===== src/rtl/control_logic_if.sv =====
// Purpose: bundles the fetch/register-file inputs and the registered decode outputs of control_logic.
// Ports: inst, pc, rd1, rd2 flow from the fetch/regfile side into the control unit; reg_dest, out, next_pc,
//        mem_write, mem_to_reg and reg_write flow back out. master = stimulus/pipeline side, slave = control unit.
interface control_logic_if;
    logic [31:0] inst;
    logic [31:0] pc;
    logic [31:0] rd1;
    logic [31:0] rd2;
    logic        reg_dest;
    logic [31:0] out;
    logic [31:0] next_pc;
    logic        mem_write;
    logic        mem_to_reg;
    logic        reg_write;

    modport master (
        output inst, pc, rd1, rd2,
        input  reg_dest, out, next_pc, mem_write, mem_to_reg, reg_write
    );

    modport slave (
        input  inst, pc, rd1, rd2,
        output reg_dest, out, next_pc, mem_write, mem_to_reg, reg_write
    );
endinterface


===== src/rtl/control_logic.sv =====
// Purpose: MIPS-subset control unit with integrated ALU and next-PC logic (optional shifts via CTRL_SHIFT_EN).
// Latency: 1 cycle; every output is a register loaded from the combinational decode of the current inputs.
// Backpressure: none; a new instruction is accepted every cycle. Ports: clk, rst_n, bus (control_logic_if.slave).
module control_logic #(
    parameter logic [31:0] RESET_PC = 32'h0000_0000
) (
    input  logic                 clk,
    input  logic                 rst_n,
    control_logic_if.slave       bus
);

    localparam logic [5:0] OP_RTYPE = 6'h00;
    localparam logic [5:0] OP_J     = 6'h02;
    localparam logic [5:0] OP_BEQ   = 6'h04;
    localparam logic [5:0] OP_BNE   = 6'h05;
    localparam logic [5:0] OP_ADDI  = 6'h08;
    localparam logic [5:0] OP_ADDIU = 6'h09;
    localparam logic [5:0] OP_SLTI  = 6'h0A;
    localparam logic [5:0] OP_ANDI  = 6'h0C;
    localparam logic [5:0] OP_ORI   = 6'h0D;
    localparam logic [5:0] OP_XORI  = 6'h0E;
    localparam logic [5:0] OP_LUI   = 6'h0F;
    localparam logic [5:0] OP_LW    = 6'h23;
    localparam logic [5:0] OP_SW    = 6'h2B;

    localparam logic [5:0] FN_SLL  = 6'h00;
    localparam logic [5:0] FN_SRL  = 6'h02;
    localparam logic [5:0] FN_SRA  = 6'h03;
    localparam logic [5:0] FN_JR   = 6'h08;
    localparam logic [5:0] FN_ADD  = 6'h20;
    localparam logic [5:0] FN_ADDU = 6'h21;
    localparam logic [5:0] FN_SUB  = 6'h22;
    localparam logic [5:0] FN_SUBU = 6'h23;
    localparam logic [5:0] FN_AND  = 6'h24;
    localparam logic [5:0] FN_OR   = 6'h25;
    localparam logic [5:0] FN_XOR  = 6'h26;
    localparam logic [5:0] FN_NOR  = 6'h27;
    localparam logic [5:0] FN_SLT  = 6'h2A;
    localparam logic [5:0] FN_SLTU = 6'h2B;

    logic [5:0]  opcode;
    logic [5:0]  funct;
    logic [31:0] imm_sx;
    logic [31:0] imm_zx;
    logic [31:0] pc4;
    logic [31:0] br_target;

    logic        reg_dest_d, reg_dest_q;
    logic [31:0] out_d, out_q;
    logic [31:0] next_pc_d, next_pc_q;
    logic        mem_write_d, mem_write_q;
    logic        mem_to_reg_d, mem_to_reg_q;
    logic        reg_write_d, reg_write_q;

    assign opcode    = bus.inst[31:26];
    assign funct     = bus.inst[5:0];
    assign imm_sx    = {{16{bus.inst[15]}}, bus.inst[15:0]};
    assign imm_zx    = {16'h0000, bus.inst[15:0]};
    assign pc4       = bus.pc + 32'd4;
    assign br_target = pc4 + {imm_sx[29:0], 2'b00};

    // Defaults describe the "unsupported" outcome; each legal encoding overrides only what it needs.
    always_comb begin
        reg_dest_d   = 1'b0;
        out_d        = 32'h0;
        next_pc_d    = pc4;
        mem_write_d  = 1'b0;
        mem_to_reg_d = 1'b0;
        reg_write_d  = 1'b0;

        case (opcode)
            OP_RTYPE: begin
                reg_dest_d  = 1'b1;
                reg_write_d = 1'b1;
                case (funct)
                    FN_ADD, FN_ADDU: out_d = bus.rd1 + bus.rd2;
                    FN_SUB, FN_SUBU: out_d = bus.rd1 - bus.rd2;
                    FN_AND:          out_d = bus.rd1 & bus.rd2;
                    FN_OR:           out_d = bus.rd1 | bus.rd2;
                    FN_XOR:          out_d = bus.rd1 ^ bus.rd2;
                    FN_NOR:          out_d = ~(bus.rd1 | bus.rd2);
                    FN_SLT:          out_d = {31'h0, $signed(bus.rd1) < $signed(bus.rd2)};
                    FN_SLTU:         out_d = {31'h0, bus.rd1 < bus.rd2};
                    FN_JR: begin
                        reg_write_d = 1'b0;
                        next_pc_d   = bus.rd1;
                    end
`ifdef CTRL_SHIFT_EN
                    FN_SLL:          out_d = bus.rd2 << bus.inst[10:6];
                    FN_SRL:          out_d = bus.rd2 >> bus.inst[10:6];
                    FN_SRA:          out_d = $signed(bus.rd2) >>> bus.inst[10:6];
`endif
                    default: begin
                        reg_dest_d  = 1'b0;
                        reg_write_d = 1'b0;
                    end
                endcase
            end
            OP_ADDI, OP_ADDIU: begin
                reg_write_d = 1'b1;
                out_d       = bus.rd1 + imm_sx;
            end
            OP_SLTI: begin
                reg_write_d = 1'b1;
                out_d       = {31'h0, $signed(bus.rd1) < $signed(imm_sx)};
            end
            OP_ANDI: begin
                reg_write_d = 1'b1;
                out_d       = bus.rd1 & imm_zx;
            end
            OP_ORI: begin
                reg_write_d = 1'b1;
                out_d       = bus.rd1 | imm_zx;
            end
            OP_XORI: begin
                reg_write_d = 1'b1;
                out_d       = bus.rd1 ^ imm_zx;
            end
            OP_LUI: begin
                reg_write_d = 1'b1;
                out_d       = {bus.inst[15:0], 16'h0000};
            end
            OP_LW: begin
                reg_write_d  = 1'b1;
                mem_to_reg_d = 1'b1;
                out_d        = bus.rd1 + imm_sx;
            end
            OP_SW: begin
                mem_write_d = 1'b1;
                out_d       = bus.rd1 + imm_sx;
            end
            OP_BEQ, OP_BNE: begin
                out_d = bus.rd1 - bus.rd2;
                // opcode[0] distinguishes bne from beq.
                if ((bus.rd1 == bus.rd2) != opcode[0]) begin
                    next_pc_d = br_target;
                end
            end
            OP_J: begin
                next_pc_d = {pc4[31:28], bus.inst[25:0], 2'b00};
            end
            default: begin
            end
        endcase
    end

    always_ff @(posedge clk or negedge rst_n) begin
        if (!rst_n) begin
            reg_dest_q   <= 1'b0;
            out_q        <= 32'h0;
            next_pc_q    <= RESET_PC;
            mem_write_q  <= 1'b0;
            mem_to_reg_q <= 1'b0;
            reg_write_q  <= 1'b0;
        end else begin
            reg_dest_q   <= reg_dest_d;
            out_q        <= out_d;
            next_pc_q    <= next_pc_d;
            mem_write_q  <= mem_write_d;
            mem_to_reg_q <= mem_to_reg_d;
            reg_write_q  <= reg_write_d;
        end
    end

    assign bus.reg_dest   = reg_dest_q;
    assign bus.out        = out_q;
    assign bus.next_pc    = next_pc_q;
    assign bus.mem_write  = mem_write_q;
    assign bus.mem_to_reg = mem_to_reg_q;
    assign bus.reg_write  = reg_write_q;

endmodule


===== src/flat_wrapper.sv =====
// flat-port wrapper written by rule: the top's interface ports become plain ports
module control_logic_flat 
#(
    parameter logic [31:0] RESET_PC = 32'h0000_0000
)
  (clk, rst_n, bus_inst, bus_pc, bus_rd1, bus_rd2, bus_reg_dest, bus_out, bus_next_pc, bus_mem_write, bus_mem_to_reg, bus_reg_write);
  control_logic_if bus_i ();
  input  logic clk;
  input  logic rst_n;
  input wire logic [$bits(bus_i.inst)-1:0] bus_inst;
  input wire logic [$bits(bus_i.pc)-1:0] bus_pc;
  input wire logic [$bits(bus_i.rd1)-1:0] bus_rd1;
  input wire logic [$bits(bus_i.rd2)-1:0] bus_rd2;
  output wire logic [$bits(bus_i.reg_dest)-1:0] bus_reg_dest;
  output wire logic [$bits(bus_i.out)-1:0] bus_out;
  output wire logic [$bits(bus_i.next_pc)-1:0] bus_next_pc;
  output wire logic [$bits(bus_i.mem_write)-1:0] bus_mem_write;
  output wire logic [$bits(bus_i.mem_to_reg)-1:0] bus_mem_to_reg;
  output wire logic [$bits(bus_i.reg_write)-1:0] bus_reg_write;
  assign bus_i.inst = bus_inst;
  assign bus_i.pc = bus_pc;
  assign bus_i.rd1 = bus_rd1;
  assign bus_i.rd2 = bus_rd2;
  assign bus_reg_dest = bus_i.reg_dest;
  assign bus_out = bus_i.out;
  assign bus_next_pc = bus_i.next_pc;
  assign bus_mem_write = bus_i.mem_write;
  assign bus_mem_to_reg = bus_i.mem_to_reg;
  assign bus_reg_write = bus_i.reg_write;
  control_logic #(.RESET_PC(RESET_PC)) u_core (.clk(clk), .rst_n(rst_n), .bus(bus_i));
endmodule

===== config.mk =====
export PLATFORM = ihp-sg13g2
export DESIGN_NAME = control_logic_flat
export DESIGN_NICKNAME = d
export VERILOG_FILES = /design/src/rtl/control_logic_if.sv /design/src/rtl/control_logic.sv /design/src/flat_wrapper.sv
export SDC_FILE = /design/constraint.sdc
export NUM_CORES = 1
export LEC_CHECK = 0
export BUFFER_PORTS_ARGS = -buffer_cell sg13g2_buf_2
export CAP_MARGIN = 0
export CORE_MARGIN = 24
export CORE_UTILIZATION = 51
export DETAILED_ROUTE_END_ITERATION = 16
export GPL_TIMING_DRIVEN = 0
export PLACE_DENSITY = 0.74
export SYNTH_ARGS = -nofsm -noshare
export SYNTH_HDL_FRONTEND = slang
export SYNTH_SLANG_ARGS = --single-unit

===== constraint.sdc =====
create_clock -name clk -period 2.4 [get_ports clk]
set_clock_uncertainty 0.2 [all_clocks]
set_input_delay 0.12 -clock clk [delete_from_list [all_inputs] [get_ports clk]]
set_output_delay 0.12 -clock clk [all_outputs]
set_load 0.01 [all_outputs]

; ---- Word-level counts from Yosys, hierarchy flattened
; Index checks and enable logic that the tools add are counted.
[classes]
bitwise = 7
n_addsub = 5
reduce_logical = 8
magnitude_cmp = 3
shifts = 0
div_mod_pow = 0
n_mux = 11
mul = 0
n_eq_ne = 25
[op_table]
columns = op, count
row1 = 32-bit one-hot mux with 8 select lines, 2
row2 = 32-bit adder, 3
row3 = 32-bit one-hot mux with 3 select lines, 1
row4 = "6-bit == test, second input constant", 12
row5 = 32-bit < comparator, 2
row6 = 32-bit 2-to-1 mux, 2
row7 = "6-bit by 4-bit == test with 1-bit output, second input constant", 8
row8 = "32-bit by 3-bit adder with 32-bit output, second input constant", 1
row9 = 32-bit by 16-bit AND with 32-bit output, 1
row10 = 32-bit AND, 1
row11 = 32-bit == test, 1
row12 = 32-bit by 16-bit < comparator with 1-bit output, 1
row13 = 32-bit inverter, 1
row14 = 32-bit by 16-bit OR with 32-bit output, 1
row15 = 32-bit OR, 1
row16 = 32-bit subtractor, 1
row17 = 32-bit by 16-bit XOR with 32-bit output, 1
row18 = 32-bit XOR, 1
row19 = "6-bit by 3-bit == test with 1-bit output, second input constant", 2
row20 = 11-bit OR reduction, 1
row21 = 10-bit OR reduction, 1
row22 = 8-bit OR reduction, 1
row23 = "6-bit by 2-bit == test with 1-bit output, second input constant", 1
row24 = 6-bit zero test, 1
row25 = 5 further kinds, 11
[word_totals]
output_inout_bits = 68
register_bits = 68
wordCells = 65
latch_bits = 0
input_bits = 130
mem_count = 0
mem_bits_rw = 0
romBits = 0

; ---- Logic depth before layout (Yosys ltp)
; Gate-level depths: netlist of the first run.
[depth]
word_depth = 4
mapped_depth = 19

; ---- Worst setup path after synthesis of the first run
; OpenSTA, ideal clock, no wires.
[synth_timing]
path_kind = input to register
startpoint = input port bus_pc[5]
endpoint = register u_core.next_pc_q[22] (netlist: u_core.bus.next_pc[22])
arrival_time_ps = 2068
setup_ps = 128
n_path_buf = 6
slack_ps = 3
path_stages = 18
cell_sequence = buf_16 > and4_1 > buf_2 > nand3_1 > buf_2 > xor2_1 > nand2b_1 > and3_2 > buf_2 > a221oi_1 > or4_1 > buf_4 > a221oi_1 > and3_1 > buf_2 > a21oi_1 > mux2_1 > o21ai_1
[synth_via]
elab_chain_len = 4
elab_cells_between_ends = 5
classes_between = add/sub: 2 / mux: 3
[synth_lines]
columns = item, line_no
row1 = start: declaration, flat_wrapper.sv:11  ; input wire logic [$bits(bus_i.pc)-1:0] bus_pc;
row2 = 32-bit by 3-bit adder with 32-bit output (*), control_logic.sv:59  ; assign pc4 = bus.pc + 32'd4;
row3 = 32-bit adder, control_logic.sv:60  ; assign br_target = pc4 + {imm_sx[29:0], 2'b00};
row4 = 32-bit 2-to-1 mux, control_logic.sv:135  ; if ((bus.rd1 == bus.rd2) != opcode[0]) begin
row5 = 32-bit one-hot mux with 3 select lines (*), control_logic.sv:71  ; case (opcode)
row6 = via u_core.next_pc_d[22], control_logic.sv:50  ; logic [31:0] next_pc_d, next_pc_q;
row7 = end signal: assignment, control_logic.sv:158  ; next_pc_q <= next_pc_d;
row8 = end: declaration, control_logic.sv:50
; The timed path passes the listed nets; every way through them passes the cells marked *.

; ---- Worst setup path after layout of the first run
[layout_timing]
startpoint = input port bus_rd1[1]
endpoint = register u_core.out_q[30] (netlist: u_core.bus.out[30])
[layout_via]
elab_chain_len = 3
elab_cells_between_ends = 5
classes_between = add/sub: 3 / mux: 2
[layout_lines]
columns = item, line_no
row1 = start: declaration, flat_wrapper.sv:12  ; input wire logic [$bits(bus_i.rd1)-1:0] bus_rd1;
row2 = 32-bit subtractor or 32-bit adder (tied branches), "control_logic.sv:77, control_logic.sv:133, control_logic.sv:76"
row3 = 32-bit one-hot mux with 8 select lines, control_logic.sv:75  ; case (funct)
row4 = 32-bit one-hot mux with 8 select lines (*), control_logic.sv:71
row5 = via u_core.out_d[30], control_logic.sv:49  ; logic [31:0] out_d, out_q;
row6 = end signal: assignment, control_logic.sv:157  ; out_q <= out_d;
row7 = end: declaration, control_logic.sv:49
; Marked as above.

==> flow_metrics.env, run 1 <==
export IMPL_die_h_um=261.3
export IMPL_hold_path_depth=4
export IMPL_slew_headroom_pct=82.88
export IMPL_worstHoldPathType="input pin to flip-flop"
export IMPL_grt_max_degree=17
export IMPL_dieArea_mm2=0.06830
export IMPL_min_period_ns=2.437
export IMPL_path_max_fanout=8
export IMPL_critPathKind="input pin to flip-flop"
export IMPL_stdcell_area_mm2=0.02889
export IMPL_final_cell_mix="buf_1 (493), o21ai_1 (275), buf_2 (195)"
export IMPL_place_area_mm2=0.02539
export IMPL_layout_nets=2713
export IMPL_slowest_stage="nor4_2"
export IMPL_grtUsageTotal_pct=16.20
export IMPL_setup_slack_ns=-0.03729
export IMPL_syn_nets=2223
export IMPL_port_buffers=102
export IMPL_vdd_ir_drop_max_v=0.008355
export IMPL_rows=55
export IMPL_vias=18862
export IMPL_dpl_hpwl_um=69440
export IMPL_viasPerCell=7.274
export IMPL_cts_buffers=17
export IMPL_antenna_found_initial=0
export IMPL_n_antenna_cell=0
export IMPL_path_clk_slew_ns=0.03
export IMPL_wire_per_inst_um=34.54
export IMPL_layoutNonFillerInstCount=2593
export IMPL_outcome="finished with violations"
export IMPL_max_freq_ghz=0.4103
export IMPL_clock_sinks=68
export IMPL_syn_to_final_growth_pct=24.46
export IMPL_grt_pass1_vias=16486
export IMPL_n_tap_cell=0
export IMPL_rsz0062_at_grt="yes"
export IMPL_yosysWarningCount=1
export IMPL_cp_start_kind="input pin"
export IMPL_cp_required_ns=2.38
export IMPL_tightest_slew_ns=0.4292
export IMPL_timing_max_cap_violations=0
export IMPL_coreArea_mm2=0.04431
export IMPL_drtIter0Drc=2300
export IMPL_hold_viol=0
export IMPL_syn_area_mm2=0.02321
export IMPL_ys_flop_type="dfrbpq_1"
export IMPL_cts_buffer_depth=2
export IMPL_finalCritPeriodShare_pct=101.6
export IMPL_end_kind="flip-flop"
export IMPL_drive_gt1_share_pct=13.31
export IMPL_ys_ff_latch=68
export IMPL_tns_ns=-0.08731
export IMPL_leakage_uw=1.149
export IMPL_max_stage_delay_ns=0.21
export IMPL_clock_root_buffer="buf_8"
export IMPL_die_w_um=261.3
export IMPL_cts_tree="built"
export IMPL_drc=0
export IMPL_p_per_area_mw_per_mm2=173.0
export IMPL_worst_hold_slack_ns=0.01545
export IMPL_ys_types=37
export IMPL_wl_um=89570
export IMPL_layout_commonest_cell="buf_1"
export IMPL_routabilityCongestion=0.5689
export IMPL_arrival_ns=2.41
export IMPL_synth_yosys_seq_area_share_pct=14.35
export IMPL_grt_overflow_total=0
export IMPL_drv_fanout=1
export IMPL_finalSetupViolations=6
export IMPL_pin_count=198
export IMPL_initial_utilization_pct=52.39
export IMPL_slew_viol_final=0
export IMPL_firstDrtPassIters=5
export IMPL_violations="fanout limit, setup timing"
export IMPL_path_cells="buf_2 -> buf_8 -> or2_1 -> a221oi_1 -> buf_1 -> a221oi_1 -> buf_2 -> o21ai_1 -> buf_2 -> a21o_2 -> a221oi_1 -> buf_2 -> nor2_2 -> nor4_2 -> buf_1 -> nor2_1 -> a221oi_1 -> nand3_1"
export IMPL_ant_nets=0
export IMPL_netlist_instances=2093
export IMPL_syn_area_per_cell_um2=11.09
export IMPL_placed_cells=2367
export IMPL_fin_util_pct=65.20
export IMPL_grt_pass1_wl_um=125200
export IMPL_cts_htree_levels=4
[area by class of cell]
class | instances | area (µm²)
sequential | 68 | 3331
buffer | 289 | 2591
clock buffer | 17 | 749.3
fill | 2355 | 15420
inverter | 81 | 453.6
clock inverter | 12 | 65.32
timing repair buffer | 487 | 4567
multi-input combinational | 1639 | 17130
[per-layer routing]
layer,track usage [%],up-vias,wire length (µm)
Metal1,-,8307,-
Metal5,0.4831,-,1770
Metal3,25.07,2019,37570
Metal2,37.26,8348,34360
Metal4,3.515,188,15870
[what timing repair did]
action                     4_1_cts  5_1_grt
setup buffers                   92       92
hold endpoints to repair        26        2
hold buffers                    34        2
gates cloned                     0        0
setup endpoints to repair       51       56
gates resized for setup         68      118
pin swaps                       42      109
[per-stage QoR]
step	total power, µW	setup slack [ns]
after floorplan	2697	0.003286
after global placement	3086	-0.5254
after detailed placement	3200	-0.9085
after CTS	4839	0.005095
after global routing	5186	-0.1089
final	4998	-0.03729
[synth_stat cells, types with 17 or more instances]
cell type / number / area share [%]
nor4_1: 26 / 1.2
xnor2_1: 119 / 7.4
buf_2: 49 / 1.9
mux2_1: 18 / 1.4
nor2_1: 168 / 5.3
nand4_1: 37 / 1.7
buf_4: 17 / 1.1
nand3_1: 62 / 2.4
xor2_1: 80 / 5.0
nand2b_1: 55 / 2.1
a21o_1: 46 / 2.5
and3_1: 21 / 1.1
dfrbpq_1: 68 / 14
inv_1: 81 / 1.9
and2_1: 42 / 1.6
nor3_1: 61 / 2.4
o21ai_1: 275 / 11
buf_1: 230 / 7.2
a221oi_1: 87 / 5.4
nor2b_1: 33 / 1.3
a22oi_1: 89 / 4.2
nand2_1: 157 / 4.9
a21oi_1: 170 / 6.6
or2_1: 36 / 1.4
[worst max-delay path, delay by kind of cell]
kind	cells	cell delay [ns]
and+or+nand+nor	5	0.55
buffers and inverters	7	0.88
AOI/OAI and AO/OA	6	0.86
[kinds of logic after synthesis]
kind of cell	count (synthesis)	share of synthesized area, %
multiplexers	18	1.407
flip-flops	68	14.35
XOR/XNOR	199	12.45
buffers and inverters	386	13.17
AND/OR/NAND/NOR	755	29.11
AO/OA/AOI/OAI	667	29.51
[where the power goes]
part	switching [µW]	internal, µW	total, µW
clock network	514	1010	1530
logic	1100	752	1850
registers	11.6	1610	1620
total	1620	3370	5000
[worst paths after layout]
| path | startpoint | to | slack (ns) |
|---|---|---|---|
| setup / recovery | bus_rd1[1] | u_core.bus.out[30] | -0.04 |
| min in group asynchronous | rst_n | u_core.bus.out[26] | 0.27 |
| hold / removal | bus_rd1[7] | u_core.bus.next_pc[7] | 0.02 |
| max in group asynchronous | rst_n | u_core.bus.next_pc[31] | 0.94 |
No activity file was read; power rests on OpenSTA's default activity.
==> inputs of run 2 (changes only) <==
--- a/config.mk
+++ b/config.mk
@@ -9,9 +9,11 @@
 export CAP_MARGIN = 0
 export CORE_MARGIN = 24
 export CORE_UTILIZATION = 51
+export CTS_CLUSTER_DIAMETER = 200
 export DETAILED_ROUTE_END_ITERATION = 16
 export GPL_TIMING_DRIVEN = 0
 export PLACE_DENSITY = 0.74
+export SLEW_MARGIN = 20
 export SYNTH_ARGS = -nofsm -noshare
 export SYNTH_HDL_FRONTEND = slang
 export SYNTH_SLANG_ARGS = --single-unit
==> constraint.sdc (replaced) <==
create_clock -name clk -period 2.4 [get_ports clk]
set_clock_uncertainty 0.2 [all_clocks]
set_input_delay 0.48 -clock clk [delete_from_list [all_inputs] [get_ports clk]]
set_output_delay 0.48 -clock clk [all_outputs]
set_load 0.01 [all_outputs]
==> run 2 against run 1 <==
- the flow still finishes with violations (fanout limit, setup timing)
- power rose by 5.9%
- core utilization grew 6.0 points
- die area stayed put
- sequential power about the same
- critical path depth is the same
- global-route usage increased by 1.3 points
- final area increased by 9.2%
- worst hold slack gained 0.15 ns
- via count up 6.8%
- largest cell class unchanged
- highest routed layer unchanged
==> flow_metrics.env, run 2 (synthesized netlist as in run 1, its figures left out) <==
export IMPL_outcome="finished with violations"
export IMPL_violations="fanout limit, setup timing"
export IMPL_cp_required_ns=2.34
export IMPL_dieArea_mm2=0.06830
export IMPL_drive_gt1_share_pct=19.23
export IMPL_fin_util_pct=71.21
export IMPL_rows=55
export IMPL_drc=0
export IMPL_clock_sinks=68
export IMPL_viasPerCell=7.380
export IMPL_dpl_hpwl_um=69290
export IMPL_holdPathEnd="u_core.bus.next_pc[1]"
export IMPL_worstHoldPathType="input pin to flip-flop"
export IMPL_routabilityCongestion=0.5803
export IMPL_holdBufCountCts=0
export IMPL_clock_root_buffer="buf_8"
export IMPL_drv_fanout=1
export IMPL_p_per_area_mw_per_mm2=167.7
export IMPL_cts_tree="built"
export IMPL_drtIter0Drc=2497
export IMPL_firstDrtPassIters=6
export IMPL_tightest_slew_ns=0.4346
export IMPL_grt_overflow_total=0
export IMPL_finalPower_uw=5292
export IMPL_layout_nets=2850
export IMPL_coreArea_mm2=0.04431
export IMPL_min_period_ns=2.840
export IMPL_hp_start="bus_pc[1]"
export IMPL_path_max_fanout=4
export IMPL_hold_path_depth=3
export IMPL_vdd_ir_drop_max_v=0.007459
export IMPL_max_freq_ghz=0.3521
export IMPL_grtUsageTotal_pct=17.45
export IMPL_hold_viol=0
export IMPL_final_cell_mix="buf_1 (556), o21ai_1 (275), buf_2 (234)"
export IMPL_finalCritPeriodShare_pct=118.4
export IMPL_path_clk_slew_ns=0.03
export IMPL_cp_start_kind="input pin"
export IMPL_placed_cells=2366
export IMPL_ant_nets=0
export IMPL_pin_count=198
export IMPL_syn_to_final_growth_pct=35.93
export IMPL_cts_buffers=17
export IMPL_n_antenna_cell=0
export IMPL_rsz0062_at_grt="yes"
export IMPL_antenna_found_initial=0
export IMPL_layout_commonest_cell="buf_1"
export IMPL_grt_max_degree=17
export IMPL_wl_um=97250
export IMPL_grt_pass1_vias=17992
export IMPL_slew_headroom_pct=82.67
export IMPL_critPathKind="input pin to flip-flop"
export IMPL_leakage_uw=1.055
export IMPL_n_tap_cell=0
export IMPL_wire_per_inst_um=35.62
export IMPL_finalSetupViolations=55
export IMPL_vias=20147
export IMPL_slew_viol_final=0
export IMPL_setup_slack_ns=-0.4404
export IMPL_crit_start="bus_rd1[1]"
export IMPL_layoutNonFillerInstCount=2730
export IMPL_tns_ns=-12.81
export IMPL_die_w_um=261.3
export IMPL_cts_buffer_depth=2
export IMPL_timing_max_cap_violations=0
export IMPL_end_kind="flip-flop"
export IMPL_grt_pass1_wl_um=135500
export IMPL_die_h_um=261.3
export IMPL_initial_utilization_pct=52.39
export IMPL_port_buffers=102
export IMPL_arrival_ns=2.78
export IMPL_cts_htree_levels=4
[run 2: changes by cell type in the layout (fill, tap and decap cells not counted), sizes merged]
| cell | before | now |
|---|---|---|
| dlygate4sd3 | 36 | 0 |
| buf | 757 | 930 |
[run 2: where the power goes]
part / internal, µW / switching, µW
clock: 1010 / 503
sequential: 1610 / 12.6
combinational: 938 / 1210
total: 3560 / 1730
[run 2: what timing repair did]
action                                  4_1_cts  5_1_grt
pin swaps                                   155      127
endpoints found under the setup margin       62       61
hold endpoints to repair                      0        0
resized for setup                           268      170
setup buffers                               354      113
[run 2: worst max path at each step]
stage                              to  cells past startpoint
3_3_place_gp   u_core.bus.next_pc[23]                     15
6_report           u_core.bus.out[24]                     18
2_1_floorplan  u_core.bus.next_pc[22]                     18
3_5_place_dp   u_core.bus.next_pc[23]                     18
4_1_cts        u_core.bus.next_pc[26]                     19
5_1_grt            u_core.bus.out[24]                     18
[run 2: layout make-up]
type | instances | area [µm²]
plain buffers | 278 | 2999
flip-flops and latches | 68 | 3331
repair buffers | 635 | 6481
multi-input cells | 1639 | 17450
fillers | 2108 | 12760
inverters | 81 | 477.2
clock inverters | 12 | 65.32
clock buffers | 17 | 749.3
[run 2: critical path, cell delays in order]
cell	delay (ns)
buf_16	0.06
buf_16	0.07
or2_1	0.15
a221oi_1	0.27
buf_1	0.15
a221oi_1	0.12
o21ai_1	0.12
buf_2	0.13
buf_8	0.08
o21ai_1	0.10
o21ai_1	0.14
a21oi_2	0.10
buf_8	0.10
nor2_2	0.09
mux2_1	0.13
xnor2_1	0.12
a221oi_1	0.21
o21ai_1	0.15
[run 2: through the flow]
step / setup slack (ns) / hold WS [ns] / area, µm²
finish: -0.4404 / 0.1620 / 31550
global placement: -0.8026 / 0.4666 / 24670
floorplan: -0.2755 / 0.3770 / 23740
CTS: -0.1550 / 0.1436 / 30250
detailed placement: -1.195 / 0.4801 / 25910
global route: -0.4737 / 0.08729 / 31550
[run 2: routing by layer]
| layer | track usage, % | up-vias | routed length (µm) | part of all wire (%) |
|---|---|---|---|---|
| Metal4 | 6.772 | 311 | 19380 | 20 |
| Metal5 | 0.8656 | - | 2559 | 2.6 |
| Metal3 | 26.04 | 2342 | 39140 | 40 |
| Metal2 | 37.95 | 8897 | 36180 | 37 |
| Metal1 | - | 8597 | - | - |
